This run uses the ASAP7 PDK with modified .lib files. The gates' delay, capacitance and power values were changed, so the results differ from those of the original ASAP7. The other PDK files (.lef, .gds, wire RC) are unchanged.

$ cat config.mk
export PLATFORM = asap7
export DESIGN_NAME = alu_mc
export DESIGN_NICKNAME = d
export VERILOG_FILES = /design/src/rtl/alu_mc.sv
export SDC_FILE = /design/constraint.sdc
export NUM_CORES = 1
export LEC_CHECK = 0
export BUFFER_PORTS_ARGS = -buffer_cell BUFx2_ASAP7_75t_R
export CORE_AREA = 1 1 21.7 30.2
export CORNER = TC
export DETAILED_ROUTE_END_ITERATION = 10
export DIE_AREA = 0 0 22.7 31.2
export PLACE_DENSITY_LB_ADDON = 0.3
export SLEW_MARGIN = 20
export SYNTH_ARGS = -nofsm -noshare
export SYNTH_HDL_FRONTEND = slang
export SYNTH_SLANG_ARGS = --single-unit
export TC_NLDM_LIB_FILES = /design/modified/asap7sc7p5t_AO_RVT_TT_nldm_211120.lib /design/modified/asap7sc7p5t_INVBUF_RVT_TT_nldm_220122.lib /design/modified/asap7sc7p5t_OA_RVT_TT_nldm_211120.lib /design/modified/asap7sc7p5t_SIMPLE_RVT_TT_nldm_211120.lib /design/modified/asap7sc7p5t_SEQ_RVT_TT_nldm_220123.lib
$ cat constraint.sdc
# times in ps, capacitances in fF
create_clock -name clk -period 1815 [get_ports clk]
set_input_delay 90.75 -clock clk [delete_from_list [all_inputs] [get_ports clk]]
set_output_delay 90.75 -clock clk [all_outputs]
set_load 3 [all_outputs]
$ cat src/rtl/alu_mc.sv
// ----------------------------------------------------------------------------
// alu_mc -- multi-cycle signed ALU with valid/ready handshakes.
//
// Single-cycle operations (add, sub, logic, inc, pass, shifts, reserved)
// produce their result one cycle after accept. Signed multiply occupies the
// block for BW busy cycles before the result is presented. The result and
// flags are held in DONE until the consumer takes them.
//
// Ports:
//   clk        rising-edge clock
//   rst        synchronous, active-high reset
//   in_valid   operation request valid
//   in_ready   block can accept (IDLE and not in reset)
//   in_a       signed operand A
//   in_b       signed operand B; low $clog2(BW) bits are the shift amount
//   opcode     operation select
//   sat_en     saturate ADD/SUB/INC/MUL on signed overflow
//   out_valid  result valid (DONE state)
//   out_ready  consumer takes the result
//   out        registered signed result
//   flags      registered {carry, overflow, negative, zero}
// ----------------------------------------------------------------------------
module alu_mc #(
  parameter int BW = 16
) (
  input  logic          clk,
  input  logic          rst,
  input  logic          in_valid,
  output logic          in_ready,
  input  logic [BW-1:0] in_a,
  input  logic [BW-1:0] in_b,
  input  logic [3:0]    opcode,
  input  logic          sat_en,
  output logic          out_valid,
  input  logic          out_ready,
  output logic [BW-1:0] out,
  output logic [3:0]    flags
);

  localparam int SW = $clog2(BW);
  localparam int CW = $clog2(BW + 1);

  localparam logic [3:0] OP_ADD  = 4'b0000;
  localparam logic [3:0] OP_SUB  = 4'b0001;
  localparam logic [3:0] OP_AND  = 4'b0010;
  localparam logic [3:0] OP_OR   = 4'b0011;
  localparam logic [3:0] OP_XOR  = 4'b0100;
  localparam logic [3:0] OP_INC  = 4'b0101;
  localparam logic [3:0] OP_PASA = 4'b0110;
  localparam logic [3:0] OP_PASB = 4'b0111;
  localparam logic [3:0] OP_MUL  = 4'b1000;
  localparam logic [3:0] OP_SHL  = 4'b1001;
  localparam logic [3:0] OP_SRA  = 4'b1010;

  localparam logic [BW-1:0] MAX_POS = {1'b0, {(BW-1){1'b1}}};
  localparam logic [BW-1:0] MIN_NEG = {1'b1, {(BW-1){1'b0}}};

  typedef enum logic [1:0] {
    IDLE = 2'b00,
    BUSY = 2'b01,
    DONE = 2'b10
  } state_t;

  state_t          state_q, state_d;
  logic [CW-1:0]   cnt_q, cnt_d;
  logic [BW-1:0]   a_q, b_q;
  logic            sat_q;
  logic [BW-1:0]   out_q, out_d;
  logic [3:0]      flags_q, flags_d;
  logic            accept_s;

  // Pack {carry, overflow, negative, zero} with the final result.
  function automatic logic [BW+3:0] pack_f(input logic c, input logic v,
                                           input logic [BW-1:0] r);
    return {c, v, r[BW-1], (r == {BW{1'b0}}), r};
  endfunction

  // Single-cycle operations. On saturation the true result sign equals the
  // sign of a, since overflow only occurs when the exact result leaves the
  // range on a's side.
  function automatic logic [BW+3:0] alu_f(input logic [BW-1:0] a,
                                          input logic [BW-1:0] b,
                                          input logic [3:0]    op,
                                          input logic          sat);
    logic [BW:0]   ext;
    logic [BW-1:0] r;
    logic          c;
    logic          v;
    ext = {(BW+1){1'b0}};
    r   = {BW{1'b0}};
    c   = 1'b0;
    v   = 1'b0;
    case (op)
      OP_ADD: begin
        ext = {1'b0, a} + {1'b0, b};
        r   = ext[BW-1:0];
        c   = ext[BW];
        v   = (a[BW-1] == b[BW-1]) && (r[BW-1] != a[BW-1]);
      end
      OP_SUB: begin
        ext = {1'b0, a} - {1'b0, b};
        r   = ext[BW-1:0];
        c   = ext[BW];
        v   = (a[BW-1] != b[BW-1]) && (r[BW-1] != a[BW-1]);
      end
      OP_INC: begin
        ext = {1'b0, a} + {{BW{1'b0}}, 1'b1};
        r   = ext[BW-1:0];
        c   = ext[BW];
        v   = (a == MAX_POS);
      end
      OP_AND:  r = a & b;
      OP_OR:   r = a | b;
      OP_XOR:  r = a ^ b;
      OP_PASA: r = a;
      OP_PASB: r = b;
      OP_SHL:  r = a << b[SW-1:0];
      OP_SRA:  r = $unsigned($signed(a) >>> b[SW-1:0]);
      default: r = {BW{1'b0}};
    endcase
    if (v && sat) begin
      r = a[BW-1] ? MIN_NEG : MAX_POS;
    end else begin
      r = r;
    end
    return pack_f(c, v, r);
  endfunction

  // Signed multiply, low BW bits; overflow when the upper product bits are
  // not a pure sign extension of bit BW-1.
  function automatic logic [BW+3:0] mul_f(input logic [BW-1:0] a,
                                          input logic [BW-1:0] b,
                                          input logic          sat);
    logic signed [2*BW-1:0] p;
    logic [BW-1:0]          r;
    logic                   v;
    p = $signed(a) * $signed(b);
    v = !((p[2*BW-1:BW-1] == {(BW+1){1'b0}}) ||
          (p[2*BW-1:BW-1] == {(BW+1){1'b1}}));
    if (v && sat) begin
      r = p[2*BW-1] ? MIN_NEG : MAX_POS;
    end else begin
      r = p[BW-1:0];
    end
    return pack_f(1'b0, v, r);
  endfunction

  assign in_ready  = (state_q == IDLE) && !rst;
  assign out_valid = (state_q == DONE);
  assign out       = out_q;
  assign flags     = flags_q;
  assign accept_s  = in_valid && in_ready;

  // State register.
  always_ff @(posedge clk) begin
    if (rst) begin
      state_q <= IDLE;
    end else begin
      state_q <= state_d;
    end
  end

  // Next-state logic, busy counter and result computation.
  always_comb begin
    state_d = state_q;
    cnt_d   = cnt_q;
    out_d   = out_q;
    flags_d = flags_q;
    case (state_q)
      IDLE: begin
        if (in_valid) begin
          if (opcode == OP_MUL) begin
            state_d = BUSY;
            cnt_d   = {CW{1'b0}};
          end else begin
            state_d          = DONE;
            {flags_d, out_d} = alu_f(in_a, in_b, opcode, sat_en);
          end
        end else begin
          state_d = IDLE;
        end
      end
      BUSY: begin
        if (cnt_q == CW'(BW - 1)) begin
          state_d          = DONE;
          {flags_d, out_d} = mul_f(a_q, b_q, sat_q);
        end else begin
          cnt_d = cnt_q + {{(CW-1){1'b0}}, 1'b1};
        end
      end
      DONE: begin
        if (out_ready) begin
          state_d = IDLE;
        end else begin
          state_d = DONE;
        end
      end
      default: state_d = IDLE;
    endcase
  end

  // Datapath registers: captured operands, busy counter, result and flags.
  always_ff @(posedge clk) begin
    if (rst) begin
      a_q     <= {BW{1'b0}};
      b_q     <= {BW{1'b0}};
      sat_q   <= 1'b0;
      cnt_q   <= {CW{1'b0}};
      out_q   <= {BW{1'b0}};
      flags_q <= 4'b0000;
    end else begin
      if (accept_s) begin
        a_q   <= in_a;
        b_q   <= in_b;
        sat_q <= sat_en;
      end
      cnt_q   <= cnt_d;
      out_q   <= out_d;
      flags_q <= flags_d;
    end
  end

endmodule

$ cat asap7_excerpts/config.mk
# Excerpt of asap7/config.mk
# The design's config.mk overrides what is set with ?=.
export DONT_USE_CELLS          = *x1p*_ASAP7* *xp*_ASAP7*
export DONT_USE_CELLS          += SDF* ICG*
export IO_PLACER_H             ?= M4
export IO_PLACER_V             ?= M5
export PLACE_DENSITY ?= 0.60
export MIN_ROUTING_LAYER       ?= M2
export MIN_CLK_ROUTING_LAYER   ?= M4
export MAX_ROUTING_LAYER       ?= M7
$ cat asap7_excerpts/tech.lef
# Excerpt of asap7/lef/asap7_tech_1x_201209.lef
LAYER M1
  TYPE ROUTING ;
  DIRECTION VERTICAL ;
  PITCH 0.036 ;
  WIDTH 0.018 ;
END M1
LAYER M2
  TYPE ROUTING ;
  DIRECTION HORIZONTAL ;
  WIDTH 0.018 ;
  PITCH 0.045 0.036 ;
END M2
LAYER M3
  TYPE ROUTING ;
  DIRECTION VERTICAL ;
  PITCH 0.036 ;
  WIDTH 0.018 ;
END M3
LAYER M4
  TYPE ROUTING ;
  DIRECTION HORIZONTAL ;
  PITCH 0.048 ;
  WIDTH 0.024 ;
END M4
LAYER M5
  TYPE ROUTING ;
  DIRECTION VERTICAL ;
  PITCH 0.048 ;
  WIDTH 0.024 ;
END M5
LAYER M6
  TYPE ROUTING ;
  DIRECTION HORIZONTAL ;
  PITCH 0.064 ;
  WIDTH 0.032 ;
END M6
LAYER M7
  TYPE ROUTING ;
  DIRECTION VERTICAL ;
  PITCH 0.064 ;
  WIDTH 0.032 ;
  TYPE ROUTING ;
  DIRECTION VERTICAL ;
END M7
# Excerpt of asap7/lef/asap7sc7p5t_28_R_1x_220121a.lef
SITE asap7sc7p5t
  CLASS CORE ;
  SIZE 0.054 BY 0.270 ;
END asap7sc7p5t
$ cat asap7_excerpts/setRC.tcl
# Excerpt of asap7/setRC.tcl
# Resistance in kohm and capacitance in fF, per um of wire. Final timing uses extracted values instead.
set_layer_rc -layer M2 -resistance 4.62311E-02 -capacitance 1.84542E-01
set_layer_rc -layer M3 -resistance 3.63251E-02 -capacitance 1.53955E-01
set_layer_rc -layer M4 -resistance 2.03083E-02 -capacitance 1.89434E-01
set_layer_rc -layer M5 -resistance 1.93005E-02 -capacitance 1.71593E-01
set_layer_rc -layer M6 -resistance 1.18619E-02 -capacitance 1.76146E-01
set_layer_rc -layer M7 -resistance 1.25311E-02 -capacitance 1.47030E-01
set_wire_rc -signal -resistance 3.23151E-02 -capacitance 1.73323E-01
set_wire_rc -clock -resistance 5.13971E-02 -capacitance 1.44549E-01
$ cat asap7_excerpts/modified/cells.lib
/* modified .lib (not the original values) */
/* Excerpt of the modified library that the flow read. It holds, for a selection of cell families,
   the type with the most total area after synthesis of run 1. It also covers part of the worst
   setup path after synthesis of run 1. Some of that path's arcs have their delay table, with only
   the index points near the path's slews and loads. Where several tables fit an arc's edges, the
   slowest sets its delay; tables that set no delay on this path are left out. Further tables are
   examples, with their first few index points only. All files have the units and conditions of the
   first. Everything else is left out. */
/* /design/modified/asap7sc7p5t_AO_RVT_TT_nldm_211120.lib (modified) */
library (asap7sc7p5t_AO_RVT_TT_nldm_211120) {
  delay_model : table_lookup;
  capacitive_load_unit (1,ff);
  leakage_power_unit : "1pW";
  time_unit : "1ps";
  voltage_unit : "1V";
  input_threshold_pct_fall : 50;
  input_threshold_pct_rise : 50;
  nom_voltage : 0.7;
  output_threshold_pct_fall : 50;
  output_threshold_pct_rise : 50;
  slew_lower_threshold_pct_fall : 10;
  slew_lower_threshold_pct_rise : 10;
  slew_upper_threshold_pct_fall : 90;
  slew_upper_threshold_pct_rise : 90;
  lu_table_template (delay_template_7x7_x1) {
    variable_1 : input_net_transition;
    variable_2 : total_output_net_capacitance;
  }
  cell (AO21x1_ASAP7_75t_R) {
    area : 0.08748;
    leakage_power () {
      value : 47.3199;
    }
    pin (Y) {
      direction : output;
      function : "(A1 * A2) + (B)";
    }
    pin (A1) {
      direction : input;
      capacitance : 0.617188;
    }
    pin (A2) {
      direction : input;
      capacitance : 0.632722;
    }
    pin (B) {
      direction : input;
      capacitance : 0.633518;
    }
  }
  cell (AO32x2_ASAP7_75t_R) {
    area : 0.13122;
    pin (Y) {
      direction : output;
      function : "(A1 * A2 * A3) + (B1 * B2)";
      timing () {
        related_pin : "A3";
        timing_sense : positive_unate;
        timing_type : combinational;
        when : "(A1 * A2 * !B1 * !B2)";
        cell_rise (delay_template_7x7_x1) {
          index_1 ("10, 20");
          index_2 ("1.44, 2.88");
          values ( \
            "30.9502, 35.3593", \
            "32.8541, 37.2665" \
          );
        }
      }
    }
    pin (A1) {
      direction : input;
      capacitance : 0.564323;
    }
    pin (A2) {
      direction : input;
      capacitance : 0.462488;
    }
    pin (A3) {
      direction : input;
      capacitance : 0.515034;
    }
    pin (B1) {
      direction : input;
      capacitance : 0.493355;
    }
    pin (B2) {
      direction : input;
      capacitance : 0.445492;
    }
  }
}
/* /design/modified/asap7sc7p5t_INVBUF_RVT_TT_nldm_220122.lib (modified) */
library (asap7sc7p5t_INVBUF_RVT_TT_nldm_211120) {
  lu_table_template (delay_template_7x7_x1) {
    variable_1 : input_net_transition;
    variable_2 : total_output_net_capacitance;
  }
  power_lut_template (power_template_7x7_x1) {
    variable_1 : input_transition_time;
    variable_2 : total_output_net_capacitance;
  }
  cell (BUFx2_ASAP7_75t_R) {
    area : 0.0729;
    leakage_power () {
      value : 66.8487;
    }
    pin (Y) {
      direction : output;
      function : "A";
    }
    pin (A) {
      direction : input;
      capacitance : 0.598392;
    }
  }
  cell (BUFx6f_ASAP7_75t_R) {
    area : 0.1458;
    pin (Y) {
      direction : output;
      function : "A";
      timing () {
        related_pin : "A";
        timing_sense : positive_unate;
        timing_type : combinational;
        cell_rise (delay_template_7x7_x1) {
          index_1 ("40, 80, 160");
          index_2 ("5.76, 11.52, 23.04");
          values ( \
            "24.7435, 28.6452, 35.9062", \
            "31.0347, 35.0042, 42.2747", \
            "39.4046, 43.5763, 50.8709" \
          );
        }
      }
    }
    pin (A) {
      direction : input;
      capacitance : 1.34721;
    }
  }
  cell (INVx1_ASAP7_75t_R) {
    area : 0.04374;
    leakage_power () {
      value : 26.6026;
    }
    pin (Y) {
      direction : output;
      function : "!A";
      timing () {
        related_pin : "A";
        timing_sense : negative_unate;
        timing_type : combinational;
        cell_rise (delay_template_7x7_x1) {
          index_1 ("20, 40, 80, 160");
          index_2 ("1.44, 2.88");
          values ( \
            "15.574, 21.5879", \
            "21.1126, 28.8008", \
            "28.6858, 39.5155", \
            "39.0708, 54.1222" \
          );
        }
      }
      internal_power () {
        related_pin : "A";
        rise_power (power_template_7x7_x1) {
          index_1 ("5, 10, 20");
          index_2 ("0.72, 1.44");
          values ( \
            "0.12036, 0.123509", \
            "0.115075, 0.118046", \
            "0.113221, 0.115099" \
          );
        }
      }
    }
    pin (A) {
      direction : input;
      capacitance : 0.650924;
    }
  }
}
/* /design/modified/asap7sc7p5t_OA_RVT_TT_nldm_211120.lib (modified) */
library (asap7sc7p5t_OA_RVT_TT_nldm_211120) {
  lu_table_template (delay_template_7x7_x1) {
    variable_1 : input_net_transition;
    variable_2 : total_output_net_capacitance;
  }
  cell (OA211x2_ASAP7_75t_R) {
    area : 0.11664;
    leakage_power () {
      value : 71.3007;
    }
    pin (Y) {
      direction : output;
      function : "(A1 * B * C) + (A2 * B * C)";
    }
    pin (A1) {
      direction : input;
      capacitance : 0.522258;
    }
    pin (A2) {
      direction : input;
      capacitance : 0.553092;
    }
    pin (B) {
      direction : input;
      capacitance : 0.421379;
    }
    pin (C) {
      direction : input;
      capacitance : 0.432766;
    }
  }
  cell (OA21x2_ASAP7_75t_R) {
    area : 0.10206;
    pin (Y) {
      direction : output;
      function : "(A1 * B) + (A2 * B)";
      timing () {
        related_pin : "B";
        timing_sense : positive_unate;
        timing_type : combinational;
        when : "(A1 * !A2)";
        cell_fall (delay_template_7x7_x1) {
          index_1 ("20, 40, 80");
          index_2 ("1.44, 2.88");
          values ( \
            "39.0381, 44.2617", \
            "49.6904, 55.1126", \
            "64.3806, 70.2161" \
          );
        }
      }
    }
    pin (A1) {
      direction : input;
      capacitance : 0.593512;
    }
    pin (A2) {
      direction : input;
      capacitance : 0.625833;
    }
    pin (B) {
      direction : input;
      capacitance : 0.61274;
    }
  }
}
/* /design/modified/asap7sc7p5t_SIMPLE_RVT_TT_nldm_211120.lib (modified) */
library (asap7sc7p5t_SIMPLE_RVT_TT_nldm_211120) {
  lu_table_template (delay_template_7x7_x1) {
    variable_1 : input_net_transition;
    variable_2 : total_output_net_capacitance;
  }
  power_lut_template (power_template_7x7_x1) {
    variable_1 : input_transition_time;
    variable_2 : total_output_net_capacitance;
  }
  cell (AND2x2_ASAP7_75t_R) {
    area : 0.08748;
    leakage_power () {
      value : 64.408;
    }
    pin (Y) {
      direction : output;
      function : "(A * B)";
      timing () {
        related_pin : "A";
        timing_sense : positive_unate;
        timing_type : combinational;
        cell_rise (delay_template_7x7_x1) {
          index_1 ("5, 10, 20");
          index_2 ("1.44, 2.88, 5.76");
          values ( \
            "19.033, 22.5426, 28.6403", \
            "20.2194, 23.7184, 29.8396", \
            "22.4805, 25.9736, 32.0792" \
          );
        }
      }
    }
    pin (A) {
      direction : input;
      capacitance : 0.512326;
    }
    pin (B) {
      direction : input;
      capacitance : 0.557901;
    }
  }
  cell (FAx1_ASAP7_75t_R) {
    area : 0.20412;
    leakage_power () {
      value : 112.46;
    }
    pin (CON) {
      direction : output;
      function : "(!A * !B) + (!A * !CI) + (!B * !CI)";
      internal_power () {
        related_pin : "CI";
        when : "(!A * B)";
        rise_power (power_template_7x7_x1) {
          index_1 ("5, 10");
          index_2 ("0.72, 1.44");
          values ( \
            "0.267537, 0.268576", \
            "0.265645, 0.266559" \
          );
        }
      }
    }
    pin (SN) {
      direction : output;
      function : "(A * B * !CI) + (A * !B * CI) + (!A * B * CI) + (!A * !B * !CI)";
      timing () {
        related_pin : "CON";
        timing_sense : negative_unate;
        timing_type : combinational_fall;
        when : "(A * B * !CI)";
        cell_fall (delay_template_7x7_x1) {
          index_1 ("40, 80, 160");
          index_2 ("0.72, 1.44, 2.88");
          values ( \
            "26.8813, 34.0667, 45.5885", \
            "35.0173, 44.906, 60.3485", \
            "45.2906, 58.7409, 80.299" \
          );
        }
      }
    }
    pin (A) {
      direction : input;
      capacitance : 2.50294;
    }
    pin (B) {
      direction : input;
      capacitance : 2.73549;
    }
    pin (CI) {
      direction : input;
      capacitance : 2.04741;
    }
  }
  cell (NAND2x1_ASAP7_75t_R) {
    area : 0.08748;
    leakage_power () {
      value : 45.6178;
    }
    pin (Y) {
      direction : output;
      function : "(!A) + (!B)";
    }
    pin (A) {
      direction : input;
      capacitance : 1.30704;
    }
    pin (B) {
      direction : input;
      capacitance : 1.30724;
    }
  }
  cell (NAND2x2_ASAP7_75t_R) {
    area : 0.1458;
    pin (Y) {
      direction : output;
      function : "(!A) + (!B)";
      timing () {
        related_pin : "B";
        timing_sense : negative_unate;
        timing_type : combinational;
        cell_rise (delay_template_7x7_x1) {
          index_1 ("20, 40, 80, 160");
          index_2 ("2.88, 5.76");
          values ( \
            "22.5027, 30.3259", \
            "30.1197, 40.0092", \
            "41.0941, 54.4096", \
            "56.5841, 74.7824" \
          );
        }
      }
    }
    pin (A) {
      direction : input;
      capacitance : 2.53711;
    }
    pin (B) {
      direction : input;
      capacitance : 2.69217;
    }
  }
  cell (NOR2x1_ASAP7_75t_R) {
    area : 0.08748;
    leakage_power () {
      value : 30.3632;
    }
    pin (Y) {
      direction : output;
      function : "(!A * !B)";
      timing () {
        related_pin : "B";
        timing_sense : negative_unate;
        timing_type : combinational;
        cell_fall (delay_template_7x7_x1) {
          index_1 ("20, 40, 80");
          index_2 ("0.72, 1.44, 2.88");
          values ( \
            "10.8644, 13.7957, 18.4763", \
            "14.2088, 18.2042, 24.37", \
            "18.7752, 24.1433, 32.6471" \
          );
        }
      }
      internal_power () {
        related_pin : "B";
        rise_power (power_template_7x7_x1) {
          index_1 ("5, 10, 20");
          index_2 ("0.72, 1.44");
          values ( \
            "0.273697, 0.279061", \
            "0.26502, 0.273274", \
            "0.259062, 0.26346" \
          );
        }
      }
    }
    pin (A) {
      direction : input;
      capacitance : 1.1816;
    }
    pin (B) {
      direction : input;
      capacitance : 1.20027;
    }
  }
  cell (OR2x2_ASAP7_75t_R) {
    area : 0.08748;
    leakage_power () {
      value : 96.119;
    }
    pin (Y) {
      direction : output;
      function : "(A) + (B)";
    }
    pin (A) {
      direction : input;
      capacitance : 0.506717;
    }
    pin (B) {
      direction : input;
      capacitance : 0.520764;
    }
  }
  cell (OR5x1_ASAP7_75t_R) {
    area : 0.11664;
    pin (Y) {
      direction : output;
      function : "(A) + (B) + (C) + (D) + (E)";
      timing () {
        related_pin : "C";
        timing_sense : positive_unate;
        timing_type : combinational;
        cell_fall (delay_template_7x7_x1) {
          index_1 ("5, 10, 20");
          index_2 ("1.44, 2.88");
          values ( \
            "64.2264, 74.0127", \
            "65.6834, 75.4982", \
            "68.4434, 78.2685" \
          );
        }
      }
    }
    pin (A) {
      direction : input;
      capacitance : 0.516661;
    }
    pin (B) {
      direction : input;
      capacitance : 0.469667;
    }
    pin (C) {
      direction : input;
      capacitance : 0.468006;
    }
    pin (D) {
      direction : input;
      capacitance : 0.468636;
    }
    pin (E) {
      direction : input;
      capacitance : 0.505944;
    }
  }
  cell (XNOR2x2_ASAP7_75t_R) {
    area : 0.16038;
    leakage_power () {
      value : 134.826;
    }
    pin (Y) {
      direction : output;
      function : "(A * B) + (!A * !B)";
      timing () {
        related_pin : "B";
        timing_sense : positive_unate;
        timing_type : combinational;
        when : "A";
        cell_fall (delay_template_7x7_x1) {
          index_1 ("5, 10, 20, 40");
          index_2 ("1.44, 2.88, 5.76");
          values ( \
            "38.4498, 43.761, 52.4659", \
            "40.2679, 45.5916, 54.3018", \
            "43.838, 49.1711, 57.8763", \
            "50.6328, 55.9514, 64.6227" \
          );
        }
      }
      timing () {
        related_pin : "B";
        timing_sense : negative_unate;
        timing_type : combinational;
        when : "!A";
        cell_fall (delay_template_7x7_x1) {
          index_1 ("10, 20, 40, 80");
          index_2 ("1.44, 2.88, 5.76");
          values ( \
            "52.3513, 57.6734, 66.4149", \
            "56.2102, 61.568, 70.2979", \
            "61.9778, 67.3286, 76.0515", \
            "70.2529, 75.5651, 84.2611" \
          );
        }
      }
    }
    pin (A) {
      direction : input;
      capacitance : 1.11855;
    }
    pin (B) {
      direction : input;
      capacitance : 1.0814;
    }
  }
}
/* /design/modified/asap7sc7p5t_SEQ_RVT_TT_nldm_220123.lib (modified) */
library (asap7sc7p5t_SEQ_RVT_TT_nldm_220123) {
  lu_table_template (delay_template_7x7) {
    variable_1 : input_net_transition;
    variable_2 : total_output_net_capacitance;
  }
  cell (DFFHQNx1_ASAP7_75t_R) {
    area : 0.2916;
    leakage_power () {
      value : 112.571;
    }
    pin (QN) {
      direction : output;
      function : "IQN";
      timing () {
        related_pin : "CLK";
        timing_sense : non_unate;
        timing_type : rising_edge;
        cell_rise (delay_template_7x7) {
          index_1 ("5, 10, 20");
          index_2 ("2.88, 5.76");
          values ( \
            "79.9912, 97.8234", \
            "82.3133, 100.143", \
            "86.68, 104.511" \
          );
        }
      }
    }
    pin (CLK) {
      direction : input;
      capacitance : 0.460494;
    }
    pin (D) {
      direction : input;
      capacitance : 0.542057;
    }
    ff (IQN,IQNN) {
      clocked_on : "CLK";
      next_state : "!D";
    }
  }
}
(results with the modified .lib)
Use of the excerpt's cells after synthesis of run 1.
Instances and area: FAx1 (number 234, total area 47.764 um^2); NOR2x1 (number 291, total area 25.457 um^2); INVx1 (number 463, total area 20.252 um^2); DFFHQNx1 (number 59, total area 17.204 um^2); XNOR2x2 (number 104, total area 16.680 um^2); AO21x1 (number 158, total area 13.822 um^2); BUFx2 (number 168, total area 12.247 um^2); NAND2x1 (number 130, total area 11.372 um^2); AND2x2 (number 108, total area 9.448 um^2); OA211x2 (number 81, total area 9.448 um^2); OA21x2 (number 76, total area 7.757 um^2); OR2x2 (number 80, total area 6.998 um^2); OR5x1 (number 9, total area 1.050 um^2); AO32x2 (number 7, total area 0.919 um^2); BUFx6f (number 4, total area 0.583 um^2); NAND2x2 (number 1, total area 0.146 um^2); types not in the excerpt (33) (number 517, total area 65.479 um^2); all cells (number 2490, total area 266.624 um^2).

Worst setup path after synthesis of run 1, arc by arc. Ideal clock, no wire load.

Path kind: register -> register. Launch clock arrival: 0.0 ps.

Arcs: DFFHQNx1 (timing arc CLK -> QN, edge in and out rise -> rise, input transition 0.0 ps, fanout 5, load 3.52 fF, cell delay 81.6 ps); BUFx2 (timing arc A -> Y, edge in and out rise -> rise, input transition 56.8 ps, fanout 10, load 8.39 fF, cell delay 41.5 ps); BUFx2 (timing arc A -> Y, edge in and out rise -> rise, input transition 37.3 ps, fanout 10, load 12.00 fF, cell delay 44.5 ps); NOR2x1 (timing arc B -> Y, edge in and out rise -> fall, input transition 51.0 ps, fanout 1, load 2.50 fF, cell delay 24.9 ps); FAx1 (timing arc A -> CON, edge in and out fall -> rise, input transition 27.2 ps, fanout 5, load 4.14 fF, cell delay 77.8 ps); FAx1 (timing arc CON -> SN, edge in and out rise -> fall, input transition 136.9 ps, fanout 2, load 2.65 fF, cell delay 71.4 ps); XOR2x2 (timing arc B -> Y, edge in and out fall -> rise, input transition 90.4 ps, fanout 1, load 1.08 fF, cell delay 77.3 ps); XNOR2x2 (timing arc B -> Y, edge in and out rise -> fall, input transition 19.8 ps, fanout 1, load 2.50 fF, cell delay 60.1 ps); FAx1 (timing arc A -> CON, edge in and out fall -> rise, input transition 23.2 ps, fanout 2, load 2.10 fF, cell delay 52.6 ps); FAx1 (timing arc CON -> SN, edge in and out rise -> fall, input transition 84.7 ps, fanout 1, load 0.65 fF, cell delay 34.7 ps); INVx1 (timing arc A -> Y, edge in and out fall -> rise, input transition 44.3 ps, fanout 1, load 2.50 fF, cell delay 27.8 ps); FAx1 (timing arc A -> CON, edge in and out rise -> fall, input transition 32.9 ps, fanout 1, load 0.65 fF, cell delay 30.7 ps); [... 8 more ...]; MAJx2 (timing arc C -> Y, edge in and out fall -> fall, input transition 23.4 ps, fanout 1, load 1.31 fF, cell delay 47.3 ps); MAJx2 (timing arc C -> Y, edge in and out fall -> fall, input transition 22.1 ps, fanout 2, load 1.93 fF, cell delay 49.0 ps); OA21x2 (timing arc A1 -> Y, edge in and out fall -> fall, input transition 25.0 ps, fanout 1, load 0.55 fF, cell delay 46.6 ps); OA211x2 (timing arc A2 -> Y, edge in and out fall -> fall, input transition 15.7 ps, fanout 1, load 0.60 fF, cell delay 56.5 ps); OA21x2 (timing arc B -> Y, edge in and out fall -> fall, input transition 22.3 ps, fanout 2, load 2.07 fF, cell delay 42.5 ps); XNOR2x2 (timing arc B -> Y, edge in and out fall -> fall, input transition 24.3 ps, fanout 2, load 1.04 fF, cell delay 43.8 ps); OR5x1 (timing arc C -> Y, edge in and out fall -> fall, input transition 15.9 ps, fanout 2, load 1.69 fF, cell delay 69.0 ps); OA31x2 (timing arc A3 -> Y, edge in and out fall -> fall, input transition 31.5 ps, fanout 6, load 6.24 fF, cell delay 71.8 ps); NAND2x2 (timing arc B -> Y, edge in and out fall -> rise, input transition 50.7 ps, fanout 6, load 4.38 fF, cell delay 38.7 ps); BUFx6f (timing arc A -> Y, edge in and out rise -> rise, input transition 43.7 ps, fanout 10, load 6.50 fF, cell delay 25.8 ps); AO21x1 (timing arc A2 -> Y, edge in and out rise -> rise, input transition 13.5 ps, fanout 1, load 0.52 fF, cell delay 19.5 ps); AO32x2 (timing arc A3 -> Y, edge in and out rise -> rise, input transition 10.1 ps, fanout 1, load 0.54 fF, cell delay 28.2 ps).

Data arrival time: 1620.1 ps. Required time: 1787.6 ps. Setup slack: 167.5 ps.

(results with the modified .lib)
==> results of run 1 <==
[how the worst max path moves through the flow]
stage,slack (ps),endpoint,startpoint,cells after the start
CTS,41,out[10],b_q[6],23
global route,8,out[10],b_q[2],25
global placement,-8,out[10],b_q[2],22
floorplan,167,out[6],b_q[6],27
finish,55,out[10],b_q[2],23
detailed placement,43,out[10],b_q[6],23
[report_power, final]
part           total, uW  leakage [uW]  switching [uW]  internal [uW]
logic                535         0.105             298            237
clock network       48.1       0.00160            16.4           31.7
registers           72.7       0.00651            3.92           68.7
[cell type report]
cell class	instances	share of cell area, %
tap	214	2.29
clock buffer	13	0.807
inverter	463	7.43
timing repair buffer	128	3.73
multi-input combinational	1796	79.3
clock inverter	3	0.0856
sequential	59	6.32
[kinds of logic (layout without fill, tap and decap cells)]
kind of cell | count (synthesis) | count (layout) | share of synthesized area [%]
flip-flops | 59 | 59 | 6.45
XOR/XNOR | 190 | 190 | 11.4
AO/OA/AOI/OAI | 493 | 493 | 21.1
AND/OR/NAND/NOR | 816 | 816 | 27.6
adder cells (fa/ha/maj) | 297 | 297 | 21.0
buffers and inverters | 635 | 607 | 12.4
[stage by stage]
stage | hold WS [ps] | setup TNS (ps) | cell area (um^2) | worst slack [ps] | total power, uW
CTS | 64.9 | 0 | 272 | 40.8 | 650
global route | 67.3 | 0 | 273 | 8.39 | 677
finish | 67.2 | 0 | 273 | 55.0 | 655
floorplan | 85.0 | 0 | 267 | 167 | 547
detailed placement | 81.9 | 0 | 270 | 43.4 | 602
global placement | 81.5 | -8.09 | 269 | -8.09 | 592
[cell usage in the layout (no fill, tap or decap), types with 7 or more instances in the layout]
master	n
XNOR2x2	104
OR5x1	9
AND4x1	24
OR2x2	80
BUFx8	11
AOI221x1	8
OA21x2	76
AND5x1	7
BUFx2	79
AO32x1	18
OR4x1	32
NAND2x1	130
NOR2x1	291
AOI211x1	7
AND2x2	108
AO22x1	8
XOR2x2	84
AO221x1	21
FAx1	234
DFFHQNx1	58
OA222x2	7
INVx1	463
AND3x1	57
AO21x1	158
AOI21x1	26
OA22x2	7
OA211x2	81
BUFx3	48
OR3x1	65
OAI21x1	38
MAJx2	63
AO32x2	7
AOI22x1	8
[per-layer routing]
metal / track usage, % / wire, um / up-vias
M1: - / - / 7426
M2: 21.6 / 1960 / 11900
M3: 29.4 / 4110 / 1174
M4: 1.13 / 485 / 165
M5: 3.51 / 285 / 0
M6: 0 / 0 / 0
M7: 0 / 0 / -
[registers in the layout (all words and copies together), names as in the netlist]
register / flops
out: 15
b_q: 16
a_q: 16
sat_q: 1
cnt_q: 5
flags: 4
state_q: 2
==> metrics, run 1 <==
Min-Delay Endpoint cnt_q[2]; synth warn 1; utilization after layout 45.8%; Worst Path Buf+Inv 3; ys flop type DFFHQNx1; Seq. cell area 17.2 um^2; clock root buffer BUFx8; largest net degree at the start of global routing 51; Via density 7.72; worst skew pair latency about 51 ps; CTS-repair resized insts 0; hold wc startpoint rst; PwrDens approximately 2400 nW/um^2; VDD IR max 1.30 mV; Fmax 568 MHz; CTS Sinks 59; Hold Crit Class in -> reg; Worst Path Class, Setup reg -> reg; CTS max path bufs 2; hold path depth 2; max-slew violation count 0; DRT antenna net count 0; Post-synth top cells 463 x INVx1, 291 x NOR2x1, 234 x FAx1; end of the worst register-to-register path out[10]; crit-path cells NOR2x1 > FAx1 > INVx1 > FAx1 > FAx1 > FAx1 > INVx1 > FAx1 > INVx1 > FAx1 > MAJx2 > MAJx2 > NAND2x1 > AO32x1 > AOI21x1 > OA211x2 > OA211x2 > XNOR2x2 > NAND2x1 > OR5x1 > NAND2x2 > AO221x1 > OA21x2; die width 22.7 um; Worst Clk Skew 3.44 ps; Die Footprint 708 um^2; GRT Total Usage 11.7%; most common cell in the synthesized netlist INVx1; # port buffers 62; min cycle time layout ~1800 ps; CP max stage cell FAx1; number of global-route vias before repair approximately 20k; I/O pins 63; Filler cells between 3k and 4k; Diodes inserted 0; hpwl dp 5.72 mm; WL final 6.84 mm; Seq/Total Area, Yosys 6.45%; slew of the pin with the lowest slew margin 247 ps; Max-Cap Viols 0; delay-heaviest family, CP adder cells; Worst-path clk slew roughly 14 ps; crit path DAT ~1800 ps; Multi-input gate area 216 um^2; Critical Path End Type register; post-synth top area cell FAx1; Core Footprint between 500 and 600 um^2; cell count after placement 2,651; synth top area cells FAx1 18%, NOR2x1 9.5%, INVx1 7.6%, DFFHQNx1 6.5%, XNOR2x2 6.3%; first-pass GRT wire length 10.5 mm; Die Ht approximately 31 um; synthesized area around 270 um^2; CP peak stage delay 165 ps; most used cell, CP FAx1; count of TritonRoute iterations in the first routing pass 6; # rows between 100 and 150; Critical Path RT 1846 ps; Leak Pwr 0.113 uW; synthesized flop and latch total 59; CTS tree built; syn_area_per_cell 0.107 um^2; Final Setup Violations 0; grt ovf 0; Final #Nets roughly 2.7k; Final Hold Vio Count 0; layout cell share with drive strength beyond 1 between 30% and 40%; 1st-iter DRT viols 486; Area Growth Syn to Fin 2.26%; # hold bufs at CTS 0; Cell Count, Final, Fillers Out 2,676; slew margin rel. 22.8%; depth of the worst register-to-register path 23; setup bufs post-CTS 0; total CTS buffers 9; cell count after synthesis 2,490; launch point of the worst reg-to-reg path b_q[2]; CP startpoint kind register; Synth top area share 17.9%; Tcrit/Tclk final 97.0%; WL per Instance 2.56 um; Synth cell types 49; asr flop ratio synth 0%; DRC 0; Mapped Nets 2,765; RSZ-0062 raised after global routing no; status finished, final reports clean; H-tree levels 3; initial core utilization 44.7%; crit path max fanout 15; Placer Congestion between 0.6 and 0.7; FF-to-FF setup slack about 55 ps; vias approximately 21k
No activity file was read; power rests on OpenSTA's default activity.
==> run 2, diff against run 1 <==
Settings changed: CTS_CLUSTER_SIZE set to 12, PLACE_DENSITY set to 0.61, PLACE_DENSITY_LB_ADDON 0.3 to unset, RECOVER_POWER set to 100.
(results with the modified .lib)
==> run 2 against run 1 <==
Worst setup slack gained 13 ps. Routed wire length grew 1.5%. Count of clock-buffer cells in the layout is the same. Combinational power is essentially flat. Cell area is essentially flat. Clock skew shrank 0.31 ps. Global-route usage grew 0.19 points. Die area is the same. Register-to-register slack gained 13 ps. Worst hold slack lost 0.20 ps. Clock power grew 1%. Sequential power is essentially flat. Critical path type unchanged.
==> metrics, run 2 (same netlist as run 1, synthesis figures left out) <==
CTS Sinks 59; die width 22.7 um; CTS tree built; WHS around 67 ps; Seq. cell area 17.2 um^2; CP startpoint kind register; Worst Path Class, Setup reg -> reg; # rows 107; Filler cells 3,267; Worst-path clk slew 14 ps; 1st-iter DRT viols ~440; dpl ws 46.2 ps; total CTS buffers 9; Hold Crit Class in -> reg; largest net degree at the start of global routing 52; most frequent cells in the layout 463 x INVx1, 291 x NOR2x1, 234 x FAx1; Fmax 573 MHz; Worst Clk Skew 3.13 ps; WL final just under 7 mm; utilization after layout a little under half; Via density 7.63; DRT antenna net count 0; most common cell after layout, fill and taps aside INVx1; status finished, final reports clean; WL per Instance ~2.6 um; Tcrit/Tclk final 96.2%; final setup margin 68.4 ps; Die Footprint 708 um^2; launch point of the worst reg-to-reg path b_q[2]; hpwl dp 5.81 mm; min cycle time layout 1747 ps; clock root buffer BUFx8; hold wc startpoint rst; RSZ-0062 raised after global routing no; slew margin rel. under 10%; crit path max fanout 15; CTS max path bufs 2; Multi-input gate area 216 um^2; Leak Pwr 0.113 uW; vias 20.4k; DRC 0; I/O pins 63; Min-Delay Endpoint out[14]; Die Ht 31.2 um; end of the worst register-to-register path out[10]; initial core utilization 44.7%; Sw Share between 40% and 50%; Diodes inserted 0; crit path DAT ~1800 ps; H-tree levels 3; GRT Total Usage a little under an eighth; worst skew pair latency 51 ps; design area 272 um^2; layout cell share with drive strength beyond 1 31.8%; Max-Cap Viols 0; hold path depth 2; Final #Nets 2,729; grt ovf 0; FF-to-FF setup slack 68 ps; Area Growth Syn to Fin 2.18%; first-pass GRT wire length 10.6 mm; VDD IR max 1.22 mV; Critical Path RT 1848 ps; PwrDens 2400 nW/um^2; Comb pwr share 81.4%; # port buffers 62; Final Setup Violations 0; count of TritonRoute iterations in the first routing pass 4; Critical Path End Type register; Flop pwr share 11.1%; max-slew violation count 0; slew of the pin with the lowest slew margin about 290 ps; Psw between 300 and 400 uW; number of global-route vias before repair roughly 20k; Clk pwr share 7.4%; Placement Cell Area 270 um^2; Pint 336 uW; Placer Congestion about 0.63; Core Footprint between 500 and 600 um^2; Final Hold Vio Count 0; depth of the worst register-to-register path 25
[run 2: what timing repair did]
item	4_1_cts	5_1_grt
setup buffers	0	1
hold buffers	0	0
gates resized for setup	0	1
setup endpoints to repair	0	2
[run 2: worst max-delay path by stage]
stage          depth (start not counted)  endpoint  slack [ps]  startpoint
2_1_floorplan                         27    out[6]         167      b_q[6]
3_3_place_gp                          22   out[10]          -7      b_q[2]
3_5_place_dp                          23   out[10]          46     a_q[12]
4_1_cts                               23   out[10]          48      a_q[9]
5_1_grt                               19   out[10]          10      b_q[2]
6_report                              25   out[10]          68      b_q[2]
[run 2: power groups by stage]
stage | Clock, uW | Sequential [uW] | Combinational, uW
6_report | 48.6 | 72.9 | 533
5_1_grt | 50.1 | 73.1 | 554
4_1_cts | 48.7 | 72.9 | 530
3_5_place_dp | 0 | 74.6 | 528
3_3_place_gp | 0 | 74.6 | 519
2_1_floorplan | 0 | 72.1 | 475
[run 2: critical path: stages (launching register included)]
cell      delay [ps]
DFFHQNx2         123
XNOR2x2           70
XNOR2x2           55
OR2x2             57
XOR2x2           130
FAx1             145
INVx1             31
FAx1              76
INVx1             29
FAx1              72
INVx1             27
FAx1             138
XOR2x2            99
NAND2x1           33
OA21x2            54
OA21x2            47
MAJx2             46
MAJx2             55
AND2x2            27
OA211x2           60
OR5x1             77
OR2x2             51
OA31x2            68
NAND2x2           66
AO221x1           41
OA21x2            40
[run 2: metal layers]
metal  global-route usage, %  vias up  wire length [um]
M1                         -     7419                 -
M2                      22.4    11700              2060
M3                      29.3     1102              4120
M4                      1.04      154               436
M5                      3.83        2               327
M6                         0        0                 0
M7                         0        -                 0
[run 2: final cells by class]
type | instances | area share [%]
Timing Repair Buffer | 125 | 3.64
Clock inverter | 3 | 0.0856
Multi-Input combinational cell | 1796 | 79.4
Inverter | 463 | 7.43
Tap cell | 214 | 2.29
Sequential cell | 59 | 6.33
Clock buffer | 13 | 0.808
[run 2: per-stage QoR]
| stage | TNS, ps | instances | power (uW) |
|---|---|---|---|
| 3_5_place_dp | 0 | 2651 | 603 |
| 4_1_cts | 0 | 2667 | 651 |
| 2_1_floorplan | 0 | 2490 | 547 |
| 3_3_place_gp | -7.31 | 2644 | 594 |
| 6_report | 0 | 2673 | 655 |
| 5_1_grt | 0 | 2673 | 677 |
==> run 3, diff against run 2 <==
Settings changed: BUFFER_PORTS_ARGS -buffer_cell BUFx2_ASAP7_75t_R to -buffer_cell BUFx4_ASAP7_75t_R.
(results with the modified .lib)
==> run 3 against run 2 <==
Count of clock-buffer cells in the layout is 3 lower. Non-clock buffer count fell by 4. Final cell count fell by 0.15%. Flip-flop and latch count stayed put. Register-to-register slack about the same. First-iteration DRC count up 0.23%. Sequential power down 1%.
==> metrics, run 3 (same netlist as run 1, synthesis figures left out) <==
status finished, final reports clean; depth of the worst register-to-register path 19; Final Hold Vio Count 0; Cell Count, Final, Fillers Out between 2k and 3k; hpwl dp just under 6 mm; Critical Path End Type register; first-pass GRT wire length 10.7 mm; WL final 7.05 mm; H-tree levels 3; Final Setup Violations 0; WL per Instance 2.64 um; Clk pwr share slightly below 7%; vias 20.7k; CTS-repair resized insts 0; Critical Path RT between 1500 and 2000 ps; Worst Path Class, Setup reg -> reg; 1st-iter DRT viols 440; Seq. cell area around 17 um^2; Die Ht 31.2 um; number of global-route vias before repair 19.6k; crit path max fanout 15; Diodes inserted 0; CP startpoint kind register; CTS tree built; initial core utilization 44.7%; Hold Crit Class in -> reg; DRC 0; Psw ~320 uW; CTS Sinks 59; grt ovf 0; count of TritonRoute iterations in the first routing pass 4; most frequent cells in the layout 463 x INVx1, 291 x NOR2x1, 234 x FAx1; total CTS buffers 9; PwrDens 2380 nW/um^2; Multi-input gate area 216 um^2; Final Power 650 uW; WHS 61.7 ps; Via density 7.75; worst skew pair latency between 50 and 60 ps; most common cell after layout, fill and taps aside INVx1; Worst Clk Skew 3.45 ps; Final #Nets 2,725; DRT antenna net count 0; dpl ws 29.8 ps; largest net degree at the start of global routing 52; Placer Congestion around 0.64; slew margin rel. between 10 and 15%; clock root buffer BUFx8; hold path depth 2; crit path DAT 1779 ps; Area Growth Syn to Fin 2.62%; max-slew violation count 0; slew of the pin with the lowest slew margin 284 ps; Core Footprint between 500 and 600 um^2; Sw Share 49.1%; Filler cells 3,189; Pint 331 uW; utilization after layout 45.9%; # rows 107; # port buffers 62; VDD IR max between 1 and 1.5 mV; final setup margin a little under 70 ps; I/O pins 63; Max-Cap Viols 0; CTS max path bufs 2; Comb pwr share between 80% and 90%; layout cell share with drive strength beyond 1 31.6%; Worst-path clk slew between 15 and 20 ps; Die Footprint about 700 um^2; RSZ-0062 raised after global routing no; Leak Pwr 0.114 uW; GRT Total Usage 12.1%; min cycle time layout 1746 ps; die width about 23 um; cell count after placement 2,646; setup bufs post-CTS 0; # hold bufs at CTS 0; Tcrit/Tclk final a little over nine tenths; Flop pwr share 11.1%; Fmax 573 MHz
[run 3: cell types whose count changed in the layout (fill, tap and decap cells not counted), sizes merged]
cell,previous run,this run
INV,466,469
BUF,138,131
[run 3: through the flow]
stage | instance area (um^2) | TNS [ps]
final | 274 | 0
after global routing | 274 | 0
after CTS | 273 | 0
after detailed placement | 271 | 0
after global placement | 270 | -16.8
after floorplan | 267 | 0
[run 3: final timing paths]
path	start	endpoint	slack [ps]
worst min-delay path	rst	out[14]	62
worst max register to register	b_q[2]	out[10]	69
worst min register to register	out[4]	out[4]	81
worst max-delay path	b_q[2]	out[10]	69
[run 3: worst max-delay path, stage by stage, from the launching register on]
cell and delay, ps:
DFFHQNx2 118, XNOR2x2 70, XNOR2x2 56, OR2x2 57
XOR2x2 128, FAx1 233, FAx1 185, FAx1 121
INVx1 35, FAx1 171, XOR2x2 105, AND2x2 28
AND4x1 32, OA21x2 40, OR5x1 46, NAND2x1 18
OR5x1 107, NAND2x2 83, AO221x1 41, OA21x2 40
[run 3: layout make-up]
class	count	share of cell area [%]
Timing Repair Buffer	121	4.14
Clock inverter	6	0.176
Clock buffer	10	0.639
Inverter	463	7.40
Tap cell	214	2.28
Multi-Input combinational cell	1796	79.1
Sequential cell	59	6.29
[run 3: metal layers]
metal	vias to the layer above	wire length (um)	global-route usage, %
M2	11900	2040	22.3
M6	0	0	0
M1	7410	-	-
M4	170	504	1.40
M5	0	351	4.10
M3	1196	4160	29.7
M7	-	0	0
[run 3: power by group through the flow]
stage          sequential, uW  combinational [uW]  clock (uW)
3_3_place_gp             73.8                 522           0
3_5_place_dp             73.9                 529           0
4_1_cts                  72.1                 531        44.8
2_1_floorplan            72.1                 475           0
5_1_grt                  72.2                 554        46.1
6_report                 72.1                 534        44.5
